`config.mk`:
```
export PLATFORM = asap7
export DESIGN_NAME = zilla_fetch_redirect
export DESIGN_NICKNAME = d
export VERILOG_FILES = /design/src/rtl/zilla_fetch_redirect.sv
export SDC_FILE = /design/constraint.sdc
export NUM_CORES = 1
export LEC_CHECK = 0
export BUFFER_PORTS_ARGS = -buffer_cell BUFx2_ASAP7_75t_R
export CAP_MARGIN = 40
export CORE_ASPECT_RATIO = 1.2
export CORE_MARGIN = 2.5
export CORE_UTILIZATION = 56
export CORNER = BC
export CTS_CLUSTER_DIAMETER = 15
export DETAILED_ROUTE_END_ITERATION = 10
export PLACE_DENSITY = 0.83
export SYNTH_ARGS = -nofsm -noshare
export SYNTH_HDL_FRONTEND = slang
export SYNTH_SLANG_ARGS = --single-unit
export TNS_END_PERCENT = 20
```
`constraint.sdc`:
```
# times in ps, capacitances in fF
create_clock -name fr_clk -period 271 [get_ports fr_clk]
set_input_delay 40.65 -clock fr_clk [delete_from_list [all_inputs] [get_ports fr_clk]]
set_output_delay 40.65 -clock fr_clk [all_outputs]
set_load 3 [all_outputs]
```
`src/rtl/zilla_fetch_redirect.sv`:
```
// zilla_fetch_redirect: fetch PC owner sitting between the branch resolver and
// the instruction-memory req/gnt port. It advances the PC on granted fetches,
// applies redirects without dropping a request that is already on the bus, and
// raises flush_o for FLUSH_DEPTH cycles per accepted redirect.
//
// Optional feature macro: ZILLA_MISALIGN_TRAP_EN
//   defined   : a target with branch_pc[1:0] != 0 is refused and reported
//               through misalign_err_o / misalign_addr_o
//   undefined : branch_pc[1:0] is forced to 00, misalign outputs tied low
//
// state      | meaning
// -----------+-----------------------------------------------------------
// BOOT       | first cycle after reset, no request issued
// RUN        | normal fetch, request = !stall_en
// HOLD_REDIR | redirect accepted while a request waits for its grant;
//            | address held until the grant, then target applied

module zilla_fetch_redirect #(
  parameter int                     PC_WIDTH    = 32,
  parameter logic [PC_WIDTH-1:0]    RESET_PC    = '0,
  parameter int                     FLUSH_DEPTH = 2
) (
  input  logic                fr_clk,
  input  logic                fr_rst,
  input  logic                stall_en,
  input  logic                branch_en,
  input  logic [PC_WIDTH-1:0] branch_pc,
  output logic                if_req_o,
  output logic [PC_WIDTH-1:0] if_addr_o,
  input  logic                if_gnt_i,
  output logic [PC_WIDTH-1:0] pc_o,
  output logic                flush_o,
  output logic                misalign_err_o,
  output logic [PC_WIDTH-1:0] misalign_addr_o
);

  typedef enum logic [1:0] {
    BOOT       = 2'd0,
    RUN        = 2'd1,
    HOLD_REDIR = 2'd2
  } state_t;

  localparam logic [2:0]          FLUSH_LOAD = 3'(FLUSH_DEPTH);
  localparam logic [PC_WIDTH-1:0] PC_STEP    = PC_WIDTH'(4);

  state_t              state, state_nxt;
  logic [PC_WIDTH-1:0] addr_q;
  logic [PC_WIDTH-1:0] pc_q;
  logic [PC_WIDTH-1:0] redir_pc;
  logic [PC_WIDTH-1:0] redir_target;
  logic [2:0]          flush_cnt, flush_cnt_nxt;
  logic                flush_q;
  logic                misaligned;
  logic                branch_ok;
  logic                redir_accept;
  logic                fire;

`ifdef ZILLA_MISALIGN_TRAP_EN
  logic                trap;
  logic                err_q;
  logic [PC_WIDTH-1:0] err_addr_q;

  assign misaligned   = (branch_pc[1:0] != 2'b00);
  assign redir_target = branch_pc;
`else
  logic unused_low_bits;

  assign unused_low_bits = ^branch_pc[1:0];
  assign misaligned      = 1'b0;
  assign redir_target    = {branch_pc[PC_WIDTH-1:2], 2'b00};
`endif

  // Redirects are only taken in RUN; in HOLD_REDIR a redirect is already owed
  // and anything the resolver sends then comes from a wrong-path instruction.
  always_comb begin
    branch_ok    = branch_en && (flush_cnt == 3'd0) && !stall_en && (state == RUN);
    redir_accept = branch_ok && !misaligned;
    fire         = if_req_o && if_gnt_i;
  end

  // State register
  always_ff @(posedge fr_clk or posedge fr_rst) begin
    if (fr_rst) state <= BOOT;
    else        state <= state_nxt;
  end

  // Next-state logic
  always_comb begin
    state_nxt = state;
    case (state)
      BOOT:       state_nxt = RUN;
      RUN:        if (redir_accept && if_req_o && !if_gnt_i) state_nxt = HOLD_REDIR;
      HOLD_REDIR: if (if_gnt_i) state_nxt = RUN;
      default:    state_nxt = BOOT;
    endcase
  end

  // Request decode: a held request stays on the bus even under stall
  always_comb begin
    if_req_o = 1'b0;
    case (state)
      RUN:        if_req_o = !stall_en;
      HOLD_REDIR: if_req_o = 1'b1;
      default:    if_req_o = 1'b0;
    endcase
  end

  // Fetch address, granted PC and pending redirect target
  always_ff @(posedge fr_clk or posedge fr_rst) begin
    if (fr_rst) begin
      addr_q   <= RESET_PC;
      pc_q     <= RESET_PC;
      redir_pc <= '0;
    end else begin
      if (fire) pc_q <= addr_q;
      case (state)
        RUN: begin
          if (redir_accept) begin
            redir_pc <= redir_target;
            if (!if_req_o || if_gnt_i) addr_q <= redir_target;
          end else if (fire) begin
            addr_q <= addr_q + PC_STEP;
          end
        end
        HOLD_REDIR: if (if_gnt_i) addr_q <= redir_pc;
        default: ;
      endcase
    end
  end

  // Flush counter: loaded on accept, drains every cycle regardless of stall
  always_comb begin
    flush_cnt_nxt = flush_cnt;
    if (redir_accept)            flush_cnt_nxt = FLUSH_LOAD;
    else if (flush_cnt != 3'd0)  flush_cnt_nxt = flush_cnt - 3'd1;
  end

  // Flush counter and registered flush flag
  always_ff @(posedge fr_clk or posedge fr_rst) begin
    if (fr_rst) begin
      flush_cnt <= 3'd0;
      flush_q   <= 1'b0;
    end else begin
      flush_cnt <= flush_cnt_nxt;
      flush_q   <= (flush_cnt_nxt != 3'd0);
    end
  end

`ifdef ZILLA_MISALIGN_TRAP_EN
  assign trap = branch_ok && misaligned;

  // Misaligned-target report: one-cycle pulse, address kept until next trap
  always_ff @(posedge fr_clk or posedge fr_rst) begin
    if (fr_rst) begin
      err_q      <= 1'b0;
      err_addr_q <= '0;
    end else begin
      err_q <= trap;
      if (trap) err_addr_q <= branch_pc;
    end
  end

  assign misalign_err_o  = err_q;
  assign misalign_addr_o = err_addr_q;
`else
  assign misalign_err_o  = 1'b0;
  assign misalign_addr_o = '0;
`endif

  assign if_addr_o = addr_q;
  assign pc_o      = pc_q;
  assign flush_o   = flush_q;

endmodule

```
Word level (Yosys, flattened, before mapping). Index checks and enable logic that the tools add are counted.

Register bits after elaboration: 100. Input port bits: 37.

$add $sub $neg: 2. Equality and inequality tests: 6. Multiplexer cells: 11. Reductions and logical operators: 18.

Operator list (number): 32-bit 2-to-1 mux (4); 32-bit one-hot mux with 2 select lines (1); 32-bit by 3-bit adder with 32-bit output (second input constant) (1); 1-bit logical AND (6); 3-bit 2-to-1 mux (2); 2-bit one-hot mux with 3 select lines (1); 3-bit nonzero test (2); 2-bit 2-to-1 mux (2); 2-bit AND reduction (2); 4-bit AND reduction (1); 1-bit zero test (3); 3-bit zero test (1); 3-bit by 2-bit inequality test with 1-bit output (second input constant) (1); 3-bit inequality test (second input constant) (1); 3-bit by 1-bit subtractor with 3-bit output (second input constant) (1); 2-bit by 1-bit == test with 1-bit output (second input constant) (1); 2-bit == test (second input constant) (1); 2-bit zero test (1); 2-bit by 1-bit inequality test with 1-bit output (second input constant) (1); 2-bit inequality test (second input constant) (1); 1-bit one-hot mux with 2 select lines (1); 2-bit nonzero test (1); 1-bit logical OR (1).

Longest topological paths before layout.
Depth in word-level cells: 8. Depth in mapped cells: 8. Depth with buffers taken out: 5.

Worst setup path before layout. No wires, ideal clock.

Kind: register to register. From: reg addr_q[3] (netlist: if_addr_o[3]). To: reg addr_q[25] (netlist: if_addr_o[25]). Arrival time: 222.6 ps. Data required time: 255.5 ps. Slack: 32.9 ps. Cell stages (with the launch flop): 8. Path buffers: 2. Clock period less this slack: 238.1 ps. Cells stage by stage: DFFASRHQNx1 -> OR5x1 -> BUFx3 -> OR4x2 -> BUFx6f -> OR4x1 -> OA211x2 -> OAI22x1.

Longest elaborated chain between the ends: 4.

Ends and longest elaborated chain: start, declared (line 47) `logic [PC_WIDTH-1:0] addr_q;`; start signal, assigned (line 120) `if (!if_req_o || if_gnt_i) addr_q <= redir_target;`; start signal, assigned (line 122) `addr_q <= addr_q + PC_STEP;`; start signal, assigned (line 125) `HOLD_REDIR: if (if_gnt_i) addr_q <= redir_pc;`; 32-bit by 3-bit adder with 32-bit output (line 122); 32-bit 2-to-1 mux (line 121) `end else if (fire) begin`; 32-bit 2-to-1 mux (line 118) `if (redir_accept) begin`; 32-bit one-hot mux with 2 select lines (line 116) `case (state)`.

No other way between the ends. The select of a mux whose other input is x is not followed. A chain may end at the register's enable or synchronous reset.

Worst setup path in the final report.
From: reg addr_q[4] (netlist: if_addr_o[4]). To: reg addr_q[24] (netlist: if_addr_o[24]).

Same word-level chain as after synthesis.

==> summary.md <==
| Metric | Value |
|---|---|
| Total GRT Usage | `7.67%` |
| Clock transition at path regs | `23 ps` |
| Post-synthesis sequential area ratio | `44.4%` |
| Crit path buf inv count | `1` |
| Setup CP Type | `reg -> reg` |
| Maximum vdd drop | `12.0 mV` |
| Power Dens Cells | `27800 mW/mm2` |
| Area growth syn-to-layout | `17.9%` |
| Synthesized area | `82.0 um2` |
| Via count | `5996` |
| DRT iter0 DRCs | `100` |
| Sw Share | `38.7%` |
| FFs w/ async S/R, synth | `100%` |
| CP delay by family, top | `simple AND/OR/NAND/NOR gates` |
| Root Buffer Master | `BUFx4` |
| Final nets | `817` |
| Vias/cell | `6.81` |
| Resized Gates After CTS | `0` |
| Antenna cells | `0` |
| Worst slew margin | `55.5%` |
| LEAKAGE | `46.9 nW` |
| Sw power | `0.00104 W` |
| Max Cap Viol | `0` |
| Power share of the clock group | `12.8%` |
| Crit Path Max Fanout | `17` |
| Hold slack | `3.82 ps` |
| Reg-to-reg startpoint | `if_addr_o[4]` |
| Crit share post-route | `91.0%` |
| Critical-path cell with the highest stage delay | `OR4x2` |
| Commonest non-fill, non-tap cells in the layout | `DFFASRHQNx1, TIEHIx1, BUFx2, NAND2x1, INVx1` |
| Crit. End Element | `register` |
| Crit-path cells | `OR5x1 -> OR4x2 -> BUFx6f -> OA21x2 -> AO221x1 -> AO22x1` |
| GP Congestion | `0.547` |
| Crit path launch type | `register` |
| Internal power | `0.00165 W` |
| Num CTS Buffers | `9` |
| Die ar. | `293 um2` |
| Buffers on Ports | `96` |
| #FFs+latches synth | `96` |
| DRT antenna net count | `0` |
| Top FF cell, synth | `DFFASRHQNx1` |
| Die span in x | `16.0 um` |
| R2r worst-path depth | `6` |
| Design Power | `0.00269 W` |
| RSZ-0062 raised after global routing | `false` |
| Row count | `48` |
| Core Box Area | `142 um2` |
| Syn. warnings | `1` |
| Critical Path AT | `293 ps` |
| Initial Util | `57.7%` |
| H-tree levels | `3` |
| Worst path depth | `6` |
| Residual DRC | `0` |
| Max Clk Rate | `4.06 GHz` |
| Detailed Route WL | `1910 um` |
| Endpoints failing setup | `0` |
| CTS Hold Bufs | `0` |
| Post-route insts no fill | `881` |
| Crit path required time | `317 ps` |
| Final min period | `247 ps` |
| Bufs on Longest Clock Path | `2` |
| Setup bufs post-CTS | `0` |
| HPWL Detailed | `1490 um` |
| Final slew viol count | `0` |
| Hold path startpoint | `branch_pc[6]` |
| Cells after Synth | `593` |
| Drt wl/cell | `2.17 um` |
| Number of global-route vias before repair | `5580` |
| Synthesized area per cell | `0.138 um2` |
| Hold Fails Final Rpt | `0` |
| Largest net degree at the start of global routing | `53` |
| CTS tree | `built` |
| Die Ht | `18.3 um` |
| Clk sinks | `96` |
| Placed cells | `865` |
| Hold Crit Class | `in -> reg` |
| Setup tns final | `0 ps` |
| Worst path max stage delay | `56 ps` |
| Clk Latency, worst-skew pair | `50 ps` |
| Seq pwr share | `38.8%` |
| I/O Pins | `136` |
| Outcome | `complete, no violations` |
| DRT Pass-1 Iters | `4` |
| WHS Path Cells | `2` |
| Slew @ Worst Pin | `142 ps` |
| Aggregate global routing overflow | `0` |
| Fraction of layout cells with a size suffix above 1 | `32.9%` |
| Worst Skew | `4.59 ps` |
| First-pass GRT wire length | `2950 um` |
| Combinational fraction of design power | `48.4%` |
| Post-synth cell types | `34` |
| Critical Path Start | `if_addr_o[4]` |
-- Yosys cell counts (all sizes together) (2+ instances only) --
cell	n	area share [%]
AND2	12	1.3
AND3	6	0.64
AND4	3	0.37
AND5	2	0.28
AO21	34	3.6
AO22	10	1.6
AO221	6	1.1
AO31	3	0.85
AO32	3	0.43
AOI21	23	3.3
AOI22	5	0.89
AOI221	2	0.50
BUF	83	7.6
DFFASRHQN	96	44
INV	72	3.8
NAND2	72	7.7
NOR2	11	1.2
NOR3	2	0.39
OA21	65	8.1
OA211	11	1.6
OA31	4	1.1
OAI21	11	1.6
OAI22	7	1.2
OR2	7	0.75
OR3	9	0.96
OR4	16	2.0
OR5	7	1.0
XNOR2	8	1.6
-- registers in the layout (all words and copies together) (netlist names) --
register and flops:
state 2, flush_cnt 3, pc_o 30, if_addr_o 30
flush_o 1, redir_pc 30
-- final timing paths --
| check | endpoint | slack, ps |
|---|---|---|
| min in group asynchronous | if_addr_o[9] | 11 |
| min reg2reg | redir_pc[13] | 38 |
| max reg2reg | if_addr_o[24] | 24 |
| max in group asynchronous | if_addr_o[30] | 185 |
| max | if_addr_o[24] | 24 |
| min | redir_pc[6] | 4 |
-- power by group through the flow --
stage,combinational [W],clock [W],sequential [W]
global placement,0.00129,0,0.00105
floorplan,0.000998,0,0.00104
CTS,0.00131,0.000344,0.00104
global route,0.00136,0.000361,0.00106
finish,0.00130,0.000343,0.00104
detailed placement,0.00131,0,0.00106
-- logic make-up (layout without fill, tap and decap cells) --
logic type | after synthesis | after routing | share of synthesized area, %
AND/OR/NAND/NOR | 147 | 147 | 16.5
other | 2 | 133 | 0.107
flip-flops | 96 | 96 | 44.4
AO/OA/AOI/OAI | 185 | 185 | 25.9
XOR/XNOR | 8 | 8 | 1.57
buffers and inverters | 155 | 216 | 11.5
-- per-stage QoR --
stage / util (%) / area [um2] / setup slack (ps)
floorplan: - / 87.7 / 32.9
global placement: 66.6 / 94.7 / 32.8
detailed placement: 66.6 / 94.7 / 30.7
CTS: 68.0 / 96.6 / 27.3
global route: 68.0 / 96.6 / 19.7
finish: 68.0 / 96.6 / 24.4
-- area by class of cell --
class / instances / area [um2]
clock buffer: 13 / 1.68
clock inverter: 3 / 0.262
fill: 756 / 45.4
inverter: 72 / 3.16
multi-input combinational: 340 / 36.1
sequential: 96 / 36.4
tap: 96 / 2.80
tie: 133 / 5.82
timing repair buffer: 128 / 10.4
-- worst reg2reg max path: cells and delay by family, from the launching register on --
kind / cells / stage delay (ps)
and+or+nand+nor: 2 / 101
DFF: 1 / 54
AOI/OAI and AO/OA: 3 / 57
buffers and inverters: 1 / 33
-- metal layers --
| metal | part of all wire (%) | vias up | wire [um] | track usage, % |
|---|---|---|---|---|
| M7 | 0 | - | 0 | 0 |
| M6 | 0 | 0 | 0 | 0 |
| M5 | 6.0 | 0 | 115 | 2.86 |
| M4 | 13 | 87 | 244 | 3.60 |
| M3 | 49 | 452 | 927 | 15.2 |
| M2 | 33 | 3259 | 622 | 15.8 |
| M1 | - | 2198 | - | - |
Power figures use the tool's default switching activity.
